**config.mk**
```make
export PLATFORM = ihp-sg13g2
export DESIGN_NAME = uart_rx
export DESIGN_NICKNAME = d
export VERILOG_FILES = /design/src/rtl/uart_rx.sv
export SDC_FILE = /design/constraint.sdc
export NUM_CORES = 1
export LEC_CHECK = 0
export ABC_AREA = 1
export BUFFER_PORTS_ARGS = -buffer_cell sg13g2_buf_4
export CORE_MARGIN = 22
export CORE_UTILIZATION = 44
export DETAILED_ROUTE_END_ITERATION = 10
export MAX_ROUTING_LAYER = Metal4
export PLACE_DENSITY = 0.65
export SETUP_SLACK_MARGIN = 0.02
export SLEW_MARGIN = 0
export SYNTH_ARGS = -nofsm -noshare
export SYNTH_HDL_FRONTEND = slang
export SYNTH_SLANG_ARGS = --single-unit
export TNS_END_PERCENT = 50
```
**constraint.sdc**
```tcl
create_clock -name clk -period 1.7 [get_ports clk]
set_input_delay 0.255 -clock clk [delete_from_list [all_inputs] [get_ports clk]]
set_output_delay 0.255 -clock clk [all_outputs]
set_load 0.02 [all_outputs]
```
**src/rtl/uart_rx.sv**
```systemverilog
// UART receiver: 2-flop synchronised line, start-edge detect, centre sampling, registered result pulses.
// Optional even-parity bit enabled by defining UART_RX_PARITY_EN.
module uart_rx #(
  parameter int CLK_FREQUENCY = 50_000_000,
  parameter int BAUD_RATE     = 115_200,
  parameter int DATA_BITS     = 7
) (
  input  logic                 clk,
  input  logic                 reset,
  input  logic                 received_bit,
  output logic [DATA_BITS-1:0] received_data,
  output logic                 data_valid,
  output logic                 framing_error,
  output logic                 parity_error,
  output logic                 busy
);

  localparam int baud_divider = CLK_FREQUENCY / BAUD_RATE;
  localparam int half_divider = baud_divider / 2;
  localparam int CW = (baud_divider > 1) ? $clog2(baud_divider) : 1;
  localparam int IW = (DATA_BITS > 1) ? $clog2(DATA_BITS) : 1;

  localparam logic [CW-1:0] BAUD_LAST = CW'(baud_divider - 1);
  localparam logic [CW-1:0] HALF_LAST = CW'(half_divider - 1);
  localparam logic [IW-1:0] IDX_LAST  = IW'(DATA_BITS - 1);

  localparam logic [2:0] IDLE      = 3'd0;
  localparam logic [2:0] START     = 3'd1;
  localparam logic [2:0] DATA      = 3'd2;
`ifdef UART_RX_PARITY_EN
  localparam logic [2:0] PARITY    = 3'd3;
`endif
  localparam logic [2:0] STOP      = 3'd4;
  localparam logic [2:0] WAIT_HIGH = 3'd5;

  logic [1:0]           sync;
  logic                 rx_sync;
  logic [2:0]           state;
  logic [2:0]           state_next;
  logic [CW-1:0]        count;
  logic [IW-1:0]        index;
  logic [DATA_BITS-1:0] shift;
  logic                 count_clear;

  assign rx_sync = sync[1];

  always_comb begin
    state_next = state;
    case (state)
      IDLE:      if (!rx_sync) state_next = START;
      START:     if (count == HALF_LAST) state_next = rx_sync ? IDLE : DATA;
      DATA:
        if (count == BAUD_LAST && index == IDX_LAST) begin
`ifdef UART_RX_PARITY_EN
          state_next = PARITY;
`else
          state_next = STOP;
`endif
        end
`ifdef UART_RX_PARITY_EN
      PARITY:    if (count == BAUD_LAST) state_next = STOP;
`endif
      STOP:      if (count == BAUD_LAST) state_next = rx_sync ? IDLE : WAIT_HIGH;
      WAIT_HIGH: if (rx_sync) state_next = IDLE;
      default:   state_next = IDLE;
    endcase
  end

  // The counter restarts on every state change and on each bit period within DATA.
  assign count_clear = (state == IDLE) || (state_next != state) || (count == BAUD_LAST);

`ifdef UART_RX_PARITY_EN
  logic parity_bad;

  always_ff @(posedge clk) begin
    if (reset) begin
      parity_bad   <= 1'b0;
      parity_error <= 1'b0;
    end else begin
      parity_error <= 1'b0;
      if (state == PARITY && count == BAUD_LAST)
        parity_bad <= rx_sync ^ (^shift);
      if (state == STOP && count == BAUD_LAST && rx_sync && parity_bad)
        parity_error <= 1'b1;
    end
  end
`else
  logic parity_bad;
  assign parity_bad   = 1'b0;
  assign parity_error = 1'b0;
`endif

  always_ff @(posedge clk) begin
    if (reset) begin
      sync          <= '1;
      state         <= IDLE;
      count         <= '0;
      index         <= '0;
      shift         <= '0;
      received_data <= '0;
      data_valid    <= 1'b0;
      framing_error <= 1'b0;
      busy          <= 1'b0;
    end else begin
      sync          <= {sync[0], received_bit};
      state         <= state_next;
      busy          <= (state_next != IDLE);
      data_valid    <= 1'b0;
      framing_error <= 1'b0;
      count         <= count_clear ? '0 : count + CW'(1);

      case (state)
        START: index <= '0;
        DATA:
          if (count == BAUD_LAST) begin
            shift <= {rx_sync, shift[DATA_BITS-1:1]};
            index <= (index == IDX_LAST) ? '0 : index + IW'(1);
          end
        STOP:
          if (count == BAUD_LAST) begin
            if (!rx_sync) begin
              framing_error <= 1'b1;
            end else if (!parity_bad) begin
              received_data <= shift;
              data_valid    <= 1'b1;
            end
          end
        default: ;
      endcase
    end
  end

endmodule

```
== Word level (Yosys, flattened, before mapping) ==
Index checks and enable logic that the tools add are counted.
Word-level totals
  register bits: 34
Cells by class
  add/subtract/negate cells: 2
  equality and inequality tests: 9
  muxes and demuxes: 13
  bitwise operators: 2
  reduce and logical (&&, ||, !) cells: 11
Operator list (count)
  $mux W3: 8
  $pmux W3 S5: 1
  $add A9 B1 Y9 const B: 1
  $eq A3 B3 Y1 const B: 3
  $eq A9 B8 Y1 const B: 1
  $eq A9 B9 Y1 const B: 1
  $pmux W3 S2: 1
  $reduce_and A2 Y1: 2
  $add A3 B1 Y3 const B: 1
  $eq A3 B1 Y1 const B: 1
  $eq A3 B2 Y1 const B: 1
  $logic_not A3 Y1: 1
  $ne A3 B3 Y1: 1
  $reduce_and A3 Y1: 1
  $reduce_bool A3 Y1: 1
  $reduce_or A3 Y1: 1
  $logic_or A1 B1 Y1: 2
  $mux W1: 2
  $mux W2: 1
  $ne A2 B2 Y1 const B: 1
  $not A1 Y1: 2
  $reduce_bool A2 Y1: 1
  $reduce_or A2 Y1: 1
  $logic_and A1 B1 Y1: 1

== Logic depth before layout (Yosys ltp) ==
Gate-level depths: netlist of the first run.
  depth in word-level cells: 8
  depth in mapped cells: 11
  mapped depth without buffers: 11

== Worst setup path after synthesis of the first run ==
Ideal clock, no wire load.
  kind: reg-to-reg
  start point: register count[0]
  end point: register received_data[1]
  library setup time: 0.124 ns
  data arrival time: 0.941 ns
  data required time: 1.576 ns
  slack: 0.636 ns
  cell stages (with the launch flop): 8
  buffers on the path: 1
  period minus slack after synthesis: 1.064 ns
  cell sequence: dfrbpq_1 nand2_1 nor3_2 nand3_1 nor2_2 buf_8 o21ai_1 a21oi_1
Between the ends
  cells in the longest elaborated chain, start to end: 2
RTL lines
  start, declared: RTL line 40  | logic [CW-1:0] count;
  start signal, assigned: RTL line 110  | count <= count_clear ? '0 : count + CW'(1);
  $eq A9 B9 Y1: RTL line 120  | if (count == BAUD_LAST) begin
  $reduce_and A3 Y1 (no line)
  end signal, assigned: RTL line 124  | received_data <= shift;
  end, declared: RTL line 11  | output logic [DATA_BITS-1:0] received_data,
No other way between the ends.
A chain may end at the register's enable or synchronous reset.

== Worst setup path in the final report of the first run ==
  start point: register count[0]
  end point: register received_data[2]
The elaborated chain is that of the path after synthesis.

==> flow_metrics.env, run 1 <==
export IMPL_placementRows=21
export IMPL_ys_types=22
export IMPL_cp_cell_sequence="nand2_1, nor3_2, nand3_1, nor2_2, buf_1, o21ai_1, a21oi_1"
export IMPL_finalMaxSlewViolations=0
export IMPL_grt_overflow=0
export IMPL_routed_wl_microns=4326
export IMPL_cts_setup_buffers=0
export IMPL_ioPinCount=14
export IMPL_total_leakage_power_nw=194.4
export IMPL_clock_latency_ns=0.23
export IMPL_die_height_microns=126.6
export IMPL_tightest_slew_ns=0.3134
export IMPL_core_area_sq_mm=0.006516
export IMPL_min_period_ns=1.367
export IMPL_wl_metal4_microns=46
export IMPL_cts_sinks=34
export IMPL_detailed_place_hpwl_microns=3335
export IMPL_layout_common_cells="inv_1 (34), dfrbpq_1 (34), tiehi (34)"
export IMPL_fillers=382
export IMPL_nets=252
export IMPL_vias_per_cell=5.123
export IMPL_cts_resized=0
export IMPL_slowest_delay_ns=0.25
export IMPL_cp_slowest_cell="dfrbpq_1"
export IMPL_min_path_type="input port to register"
export IMPL_drc=0
export IMPL_ff2ff_setup_slack_ns=0.33
export IMPL_final_period_utilization_pct=80.40
export IMPL_peakVddDrop_mv=4.777
export IMPL_clk_pin_slew_ns=0.04
export IMPL_antenna_cells=0
export IMPL_metal2_length_microns=2235
export IMPL_worst_path_max_fanout=8
export IMPL_r2r_start="count[0]$_SDFF_PP0_"
export IMPL_area_growth_pct=18.84
export IMPL_vias=1296
export IMPL_cts_root_buf="buf_4"
export IMPL_whs_endpoint="data_valid$_SDFF_PP0_"
export IMPL_drt_iter0_markers=63
export IMPL_netlist_instances=192
export IMPL_tap_cell_count=0
export IMPL_r2r_end="received_data[2]$_SDFFE_PP0P_"
export IMPL_grt_pass1_wl_microns=7423
export IMPL_wl_metal3_microns=2044
export IMPL_syn_avg_cell_area_sq_um=15.65
export IMPL_path_depth=7
export IMPL_cts_tree="built"
export IMPL_crit_family="simple AND/OR/NAND/NOR gates"
export IMPL_start_util_pct=46.12
export IMPL_clk_path_buf_depth=2
export IMPL_drv_cap=0
export IMPL_grt_max_degree=9
export IMPL_die_area_sq_mm=0.01604
export IMPL_max_freq_mhz=731.7
export IMPL_die_w_microns=126.6
export IMPL_start_kind="register"
export IMPL_hold_start="reset"
export IMPL_synthFlopType="dfrbpq_1"
export IMPL_status="finished, final reports clean"
export IMPL_netlist_area_sq_mm=0.003005
export IMPL_fin_hold_ws_ns=0.1853
export IMPL_track_usage_pct=5.913
export IMPL_drive_gt1_share_pct=12.25
export IMPL_cp_end_kind="register"
export IMPL_cts_made_buffers=9
export IMPL_hold_depth=2
export IMPL_critical_path_arrival_ns=1.46
export IMPL_final_antenna_net_count=0
export IMPL_grt_pass1_vias=1337
export IMPL_ys_seq_area_share_pct=55.43
export IMPL_numPortBuffers=12
export IMPL_setup_tns_ns=0
export IMPL_finalHoldViolCount=0
export IMPL_ctsHoldBuffers=0
export IMPL_crit_buf_inv=1
export IMPL_wl_per_cell_microns=17.10
export IMPL_rsz0062_at_grt="no"
export IMPL_relSlewSlack_pct=87.50
export IMPL_r2r_cells=7
export IMPL_critical_path_class="register to register"
export IMPL_dr_pass1_iters=4
export IMPL_power_density_mw_per_mm2=427.2
export IMPL_yosys_warnings=1
export IMPL_antenna_found_initial=0
export IMPL_htreeDepth=3
export IMPL_setup_viol=0
export IMPL_drv_fanout=0
export IMPL_required_ns=1.80
export IMPL_place_gp_congestion=0.5912
export IMPL_clock_skew_ns=0.004046
export IMPL_ys_ff_latch=34
-- logic make-up (layout without fill, tap and decap cells) --
family / after synthesis / after routing / synth area share [%]
xor+xnor: 6 / 6 / 2.899
simple gates: 76 / 76 / 21.98
buf+inv: 36 / 64 / 7.609
flops: 34 / 34 / 55.43
compound gates: 38 / 38 / 11.59
other cells: 2 / 35 / 0.4831
-- area by class of cell --
| type | instances | area, sq um | area share [%] |
|---|---|---|---|
| Clock inverter | 6 | 32.66 | 0.9146 |
| Multi-Input combinational cell | 120 | 1096 | 30.69 |
| Sequential cell | 34 | 1666 | 46.65 |
| Timing Repair Buffer | 18 | 217.7 | 6.098 |
| Tie cell | 35 | 254.0 | 7.114 |
| Inverter | 31 | 174.2 | 4.878 |
| Clock buffer | 9 | 130.6 | 3.659 |
-- how the worst max path moves through the flow --
stage	startpoint	slack, ns	to
detailed placement	count[0]$_SDFF_PP0_	0.34	received_data[2]$_SDFFE_PP0P_
finish	count[0]$_SDFF_PP0_	0.33	received_data[2]$_SDFFE_PP0P_
global placement	count[0]$_SDFF_PP0_	0.33	received_data[2]$_SDFFE_PP0P_
CTS	count[0]$_SDFF_PP0_	0.32	received_data[2]$_SDFFE_PP0P_
global route	count[0]$_SDFF_PP0_	0.18	received_data[2]$_SDFFE_PP0P_
floorplan	count[0]$_SDFF_PP0_	0.64	received_data[1]$_SDFFE_PP0P_
-- synthesized netlist by cell type, types with 2 or more instances --
library cell / number / area (sq um)
o21ai_1: 18 / 163.3
inv_1: 28 / 152.4
nand2_2: 3 / 32.66
nand3_1: 12 / 108.9
dfrbpq_1: 34 / 1666
nand2_1: 18 / 130.6
inv_2: 3 / 21.77
nand2b_1: 5 / 45.36
buf_1: 3 / 21.77
nor3_1: 20 / 181.4
nor2_2: 2 / 21.77
xnor2_1: 6 / 87.09
nor3_2: 2 / 32.66
a21oi_1: 19 / 172.4
nor2_1: 12 / 87.09
-- routing by layer --
layer	track usage [%]	part of all wire (%)	vias to the layer above
Metal1	-	-	739
Metal2	10.42	52	543
Metal3	6.975	47	14
Metal4	0	1.1	0
Metal5	-	0	-
-- through the flow --
step | setup WS (ns) | util (%) | power (mW) | instance area [sq um] | cells
2_1_floorplan | 0.6356 | - | 1.130 | 3244 | 225
3_3_place_gp | 0.3309 | 52.30 | 1.143 | 3407 | 238
3_5_place_dp | 0.3416 | 52.30 | 1.142 | 3407 | 238
4_1_cts | 0.3217 | 54.80 | 1.539 | 3571 | 253
5_1_grt | 0.1819 | 54.80 | 1.580 | 3571 | 253
6_report | 0.3333 | 54.80 | 1.525 | 3571 | 253
-- sequential cells by signal, indices dropped and copies added, names as in the netlist --
name and flops:
index 3, count 9, sync 2, data_valid 1, framing_error 1, shift 7
received_data 7, busy 1, state 3
-- power breakdown --
part	switching, mW	total [mW]	internal (mW)
sequential	0.00385	1.09	1.08
clock	0.190	0.395	0.204
combinational	0.0297	0.0429	0.0132
No activity file was read; power rests on OpenSTA's default activity.
==> inputs of run 2 (changes only) <==
--- a/config.mk
+++ b/config.mk
@@ -5,13 +5,13 @@
 export SDC_FILE = /design/constraint.sdc
 export NUM_CORES = 1
 export LEC_CHECK = 0
-export ABC_AREA = 1
+export ABC_AREA = 0
 export BUFFER_PORTS_ARGS = -buffer_cell sg13g2_buf_4
 export CORE_MARGIN = 22
 export CORE_UTILIZATION = 44
 export DETAILED_ROUTE_END_ITERATION = 10
 export MAX_ROUTING_LAYER = Metal4
-export PLACE_DENSITY = 0.65
+export PLACE_DENSITY = 0.68
 export SETUP_SLACK_MARGIN = 0.02
 export SLEW_MARGIN = 0
 export SYNTH_ARGS = -nofsm -noshare
==> constraint.sdc (replaced) <==
create_clock -name clk -period 1.16 [get_ports clk]
set_input_delay 0.174 -clock clk [delete_from_list [all_inputs] [get_ports clk]]
set_output_delay 0.174 -clock clk [all_outputs]
set_load 0.02 [all_outputs]
==> flow_metrics.env, run 2 <==
export IMPL_status="finished, final reports clean"
export IMPL_final_setup_worst_slack_ns=0.03842
export IMPL_track_usage_pct=5.861
export IMPL_grt_overflow=0
export IMPL_tap_cell_count=0
export IMPL_hold_depth=2
export IMPL_critical_path_arrival_ns=1.20
export IMPL_synth_area_leaders="dfrbpq_1 (55%), nand2_1 (6.5%), a21oi_1 (5.4%)"
export IMPL_tightest_slew_ns=0.2063
export IMPL_core_area_sq_mm=0.006554
export IMPL_detailed_place_hpwl_microns=3289
export IMPL_hold_start="received_bit"
export IMPL_dr_pass1_iters=4
export IMPL_cp_end_kind="register"
export IMPL_critical_path_class="register to register"
export IMPL_p_sw_mw=0.3242
export IMPL_post_place_ws_ns=-0.03737
export IMPL_grt_max_degree=9
export IMPL_placementRows=21
export IMPL_vias=1294
export IMPL_antenna_cells=0
export IMPL_cts_sinks=34
export IMPL_start_util_pct=46.35
export IMPL_clk_pin_slew_ns=0.04
export IMPL_worst_path_max_fanout=6
export IMPL_finalHoldViolCount=0
export IMPL_netlist_instances=181
export IMPL_finalMaxSlewViolations=0
export IMPL_cts_root_buf="buf_4"
export IMPL_drv_cap=0
export IMPL_peakVddDrop_mv=3.733
export IMPL_place_gp_congestion=0.5666
export IMPL_drt_iter0_markers=78
export IMPL_regMostFlops="count"
export IMPL_numPortBuffers=12
export IMPL_total_leakage_power_nw=184.7
export IMPL_antenna_found_initial=0
export IMPL_min_period_ns=1.122
export IMPL_setup_viol=0
export IMPL_wl_per_cell_microns=17.05
export IMPL_area_growth_pct=27.90
export IMPL_synth_commonest_cells="dfrbpq_1 (34), nand2_1 (27), a21oi_1 (18)"
export IMPL_nets=259
export IMPL_htreeDepth=3
export IMPL_internal_power_mw=1.904
export IMPL_r2r_end="state[2]$_SDFF_PP0_"
export IMPL_ioPinCount=14
export IMPL_seqCellArea_sq_mm=0.001673
export IMPL_syn_avg_cell_area_sq_um=16.78
export IMPL_min_path_type="input port to register"
export IMPL_final_antenna_net_count=0
export IMPL_routed_wl_microns=4432
export IMPL_fillers=355
export IMPL_vias_per_cell=4.977
export IMPL_grt_pass1_wl_microns=7416
export IMPL_r2r_start="count[8]$_SDFF_PP0_"
export IMPL_post_synth_top_area_cell="dfrbpq_1"
export IMPL_die_w_microns=127.1
export IMPL_clk_path_buf_depth=2
export IMPL_final_period_utilization_pct=96.69
export IMPL_clockPowerShare_pct=26.2
export IMPL_ys_seq_area_share_pct=54.84
export IMPL_cts_tree="built"
export IMPL_setup_tns_ns=0
export IMPL_yosys_warnings=1
export IMPL_power_mw=2.229
export IMPL_layout_common_cells="tiehi (34), dfrbpq_1 (30), buf_4 (22)"
export IMPL_swShare_pct=14.55
export IMPL_ctsHoldBuffers=0
export IMPL_ys_types=30
export IMPL_required_ns=1.24
export IMPL_drv_fanout=0
export IMPL_synthFlopType="dfrbpq_1"
export IMPL_cts_made_buffers=9
export IMPL_cp_cell_sequence="nand4_1, nor4_2, buf_2, nand3_1, o21ai_1"
export IMPL_relSlewSlack_pct=91.77
export IMPL_clock_latency_ns=0.22
export IMPL_start_kind="register"
export IMPL_slowest_delay_ns=0.20
export IMPL_die_area_sq_mm=0.01615
export IMPL_rsz0062_at_grt="yes"
export IMPL_drive_gt1_share_pct=22.31
export IMPL_power_frac_comb_pct=2.5
export IMPL_largest_reg_flops=9
export IMPL_whs_endpoint="sync[0]$_SDFF_PP1_"
export IMPL_grt_pass1_vias=1388
export IMPL_synth_top_area_share_pct=54.84
export IMPL_seqPwrFrac_pct=71.3
export IMPL_power_density_mw_per_mm2=573.8
export IMPL_multi_input_area_sq_mm=0.001303
export IMPL_final_common_cell="tiehi"
export IMPL_cp_slowest_cell="nor4_2"
export IMPL_max_freq_mhz=891.6
export IMPL_drc=0
export IMPL_top_regs="count (9), received_data (7), shift (7)"
export IMPL_r2r_cells=5
export IMPL_clock_skew_ns=0.005359
export IMPL_netlist_area_sq_mm=0.003037
export IMPL_ff2ff_setup_slack_ns=0.04
export IMPL_ys_ff_latch=34
export IMPL_die_height_microns=127.1
export IMPL_synth_most_common_cell="dfrbpq_1"
## run 2: through the flow
step | instance area [sq um] | utilization, % | hold WS (ns) | std cells
5_1_grt | 3885 | 59.27 | 0.1114 | 260
3_5_place_dp | 3545 | 54.10 | 0.2816 | 240
2_1_floorplan | 3279 | - | 0.2659 | 214
6_report | 3885 | 59.27 | 0.1297 | 260
4_1_cts | 3758 | 57.34 | 0.1239 | 257
3_3_place_gp | 3545 | 54.10 | 0.2879 | 240
## run 2: worst max path at each step
stage                              startpoint                            end  slack [ns]
after floorplan           count[0]$_SDFF_PP0_  received_data[1]$_SDFFE_PP0P_       0.004
after global placement    count[8]$_SDFF_PP0_            state[2]$_SDFF_PP0_        0.03
after detailed placement  count[8]$_SDFF_PP0_          shift[3]$_SDFFE_PP0P_       -0.04
after CTS                 count[4]$_SDFF_PP0_            state[2]$_SDFF_PP0_       -0.02
after global routing      count[0]$_SDFF_PP0_          shift[3]$_SDFFE_PP0P_       -0.03
final                     count[8]$_SDFF_PP0_            state[2]$_SDFF_PP0_        0.04
## run 2: metal layers
layer | routed length (microns) | vias to the layer above | global-route usage [%]
Metal1 | - | 757 | -
Metal4 | 58 | 0 | 0
Metal5 | 0 | - | -
Metal3 | 1943 | 8 | 6.416
Metal2 | 2430 | 529 | 10.99
## run 2: worst max-delay path, delay by kind of cell (launching register included)
family	cells	cell delay, ns
buffers and inverters	1	0.17
AO/OA/AOI/OAI	1	0.13
AND/OR/NAND/NOR	3	0.49
flip-flops	1	0.19
## run 2: layout make-up
cell class	count	share of cell area, %
Clock buffer	9	3.363
Clock inverter	6	0.8407
Inverter	7	0.9809
Multi-Input combinational cell	128	33.54
Sequential cell	34	43.06
Tie cell	35	6.539
Timing Repair Buffer	41	11.68
## run 2: timing repair
item                       in CTS  in global routing
setup endpoints to repair      22                 31
setup buffers                   2                  3
resized for setup              10                 22
pin swaps                      12                 19
## run 2: logic make-up (layout without fill, tap and decap cells)
family	count (synthesis)	count (layout)	share of synthesized area [%]
xor+xnor	8	8	3.823
compound gates	29	29	9.196
mux	1	1	0.5974
buf+inv	17	63	4.779
simple gates	90	90	26.29
flops	34	34	54.84
other cells	2	35	0.4779
## run 2: power by group through the flow
stage	sequential, mW	clock (mW)	combinational, mW
floorplan	1.61	0	0.0374
global placement	1.61	0	0.0518
detailed placement	1.61	0	0.0514
CTS	1.59	0.606	0.0523
global route	1.59	0.644	0.0649
finish	1.59	0.583	0.0559
==> inputs of run 3 (changes only) <==
--- a/config.mk
+++ b/config.mk
@@ -5,7 +5,7 @@
 export SDC_FILE = /design/constraint.sdc
 export NUM_CORES = 1
 export LEC_CHECK = 0
-export ABC_AREA = 0
+export ABC_AREA = 1
 export BUFFER_PORTS_ARGS = -buffer_cell sg13g2_buf_4
 export CORE_MARGIN = 22
 export CORE_UTILIZATION = 44
==> flow_metrics.env, run 3 (synthesis results as in run 1) <==
export IMPL_final_antenna_net_count=0
export IMPL_fillers=343
export IMPL_min_period_ns=1.210
export IMPL_final_common_cell="tiehi"
export IMPL_drv_fanout=0
export IMPL_top_regs="count (9), received_data (7), shift (7)"
export IMPL_core_area_sq_mm=0.006516
export IMPL_start_kind="register"
export IMPL_metal2_length_microns=3032
export IMPL_wl_metal3_microns=1930
export IMPL_nets=281
export IMPL_clock_skew_ns=0.004717
export IMPL_place_gp_congestion=0.6043
export IMPL_grt_pass1_vias=1340
export IMPL_vias=1398
export IMPL_ioPinCount=14
export IMPL_vias_per_cell=4.957
export IMPL_layout_common_cells="tiehi (34), inv_1 (31), dfrbpq_1 (27)"
export IMPL_power_frac_comb_pct=4.1
export IMPL_swShare_pct=14.96
export IMPL_clk_path_buf_depth=2
export IMPL_cts_tree="built"
export IMPL_power_mw=2.268
export IMPL_antenna_found_initial=0
export IMPL_grt_overflow=0
export IMPL_cts_sinks=34
export IMPL_wl_metal4_microns=103
export IMPL_routed_wl_microns=5066
export IMPL_clockPowerShare_pct=25.5
export IMPL_rsz0062_at_grt="yes"
export IMPL_p_sw_mw=0.3392
export IMPL_start_util_pct=46.12
export IMPL_critical_path_arrival_ns=1.31
export IMPL_dr_pass1_iters=4
export IMPL_cp_end_kind="register"
export IMPL_wl_per_cell_microns=17.96
export IMPL_finalHoldViolCount=0
export IMPL_worst_path_max_fanout=4
export IMPL_total_leakage_power_nw=176.0
export IMPL_final_setup_worst_slack_ns=-0.04961
export IMPL_htreeDepth=3
export IMPL_max_freq_mhz=826.7
export IMPL_final_area_sq_mm=0.004048
export IMPL_drive_gt1_share_pct=25.18
export IMPL_status="finished with violations"
export IMPL_regMostFlops="count"
export IMPL_die_area_sq_mm=0.01604
export IMPL_cts_made_buffers=9
export IMPL_tightest_slew_ns=0.1564
export IMPL_violations="negative setup slack"
export IMPL_drv_cap=0
export IMPL_cts_root_buf="buf_4"
export IMPL_grt_max_degree=9
export IMPL_ctsHoldBuffers=0
export IMPL_placed_area_sq_mm=0.003620
export IMPL_detailed_place_hpwl_microns=3550
export IMPL_antenna_cells=0
export IMPL_tap_cell_count=0
export IMPL_numPortBuffers=12
export IMPL_placementRows=21
export IMPL_grt_pass1_wl_microns=7624
export IMPL_clock_latency_ns=0.23
export IMPL_drt_iter0_markers=45
export IMPL_critical_path_class="register to register"
export IMPL_largest_reg_flops=9
export IMPL_area_growth_pct=34.72
export IMPL_seqPwrFrac_pct=70.4
export IMPL_internal_power_mw=1.928
export IMPL_setup_viol=9
export IMPL_die_height_microns=126.6
export IMPL_power_density_mw_per_mm2=560.2
export IMPL_clk_pin_slew_ns=0.04
export IMPL_min_path_type="input port to register"
export IMPL_die_w_microns=126.6
export IMPL_drc=0
export IMPL_peakVddDrop_mv=4.052
export IMPL_finalMaxSlewViolations=0
export IMPL_seqCellArea_sq_mm=0.001678
export IMPL_final_period_utilization_pct=104.3
export IMPL_track_usage_pct=6.189
export IMPL_required_ns=1.26
export IMPL_multi_input_area_sq_mm=0.001207
export IMPL_relSlewSlack_pct=93.76
[run 3: changes by cell type in the layout (fill, tap and decap cells not counted), moves of 5 or more]
cell | previous run | this run
inv_2 | 0 | 5
a21oi_2 | 6 | 1
nand3_1 | 6 | 12
inv_1 | 13 | 31
a21oi_1 | 12 | 18
o21ai_1 | 6 | 18
nor3_2 | 1 | 15
[run 3: worst max-delay path, cell delays in order (launching register included)]
cell and delay, ns:
dfrbpq_2 0.20, buf_8 0.08, nor3_2 0.10, nand3_1 0.14, nand2_1 0.07, nand2b_1 0.09, nor3_2 0.12, nor2_2 0.10
buf_8 0.09, nor3_2 0.08
[run 3: layout make-up]
| class | instances | share of cell area, % |
|---|---|---|
| sequential | 34 | 41.46 |
| multi-input combinational | 120 | 29.81 |
| timing repair buffer | 47 | 13.72 |
| tie | 35 | 6.275 |
| inverter | 31 | 4.706 |
| clock buffer | 9 | 3.227 |
| clock inverter | 6 | 0.8068 |
[run 3: worst paths after layout]
kind / start / to / slack (ns) / depth (start not counted)
hold / removal: reset / framing_error$_SDFF_PP0_ / 0.09 / 2
setup reg to reg: count[5]$_SDFF_PP0_ / count[6]$_SDFF_PP0_ / -0.05 / 9
setup / recovery: count[5]$_SDFF_PP0_ / count[6]$_SDFF_PP0_ / -0.05 / 9
hold reg to reg: sync[0]$_SDFF_PP1_ / sync[1]$_SDFF_PP1_ / 0.27 / 1
[run 3: power by group through the flow]
stage                     Sequential, mW  Combinational (mW)  Clock (mW)
after floorplan                     1.61              0.0440           0
after global placement              1.61              0.0719           0
after detailed placement            1.61              0.0720           0
after CTS                           1.59              0.0735       0.601
after global routing                1.59               0.103       0.648
final                               1.60              0.0935       0.578
[run 3: per-layer routing]
layer	GRT usage, %	vias up	share of wire [%]
Metal3	6.416	29	38
Metal1	-	792	-
Metal2	12.08	577	60
Metal4	0	0	2.0
Metal5	-	-	0
[run 3: what timing repair did]
action / CTS / global route
setup buffers: 0 / 7
setup endpoints to repair: 9 / 23
pin swaps: 3 / 7
resized for setup: 7 / 35
[run 3: per-stage QoR]
step | hold slack [ns] | setup TNS (ns) | cells | utilization [%] | setup WS (ns)
finish | 0.09248 | -0.2456 | 282 | 62.13 | -0.04961
global placement | 0.2555 | 0 | 260 | 55.56 | 0.002018
detailed placement | 0.2587 | -0.07129 | 260 | 55.56 | -0.01965
global route | 0.06343 | -0.9686 | 282 | 62.13 | -0.1280
floorplan | 0.2327 | 0 | 225 | - | 0.09559
CTS | 0.08339 | 0 | 275 | 58.51 | 0.02064
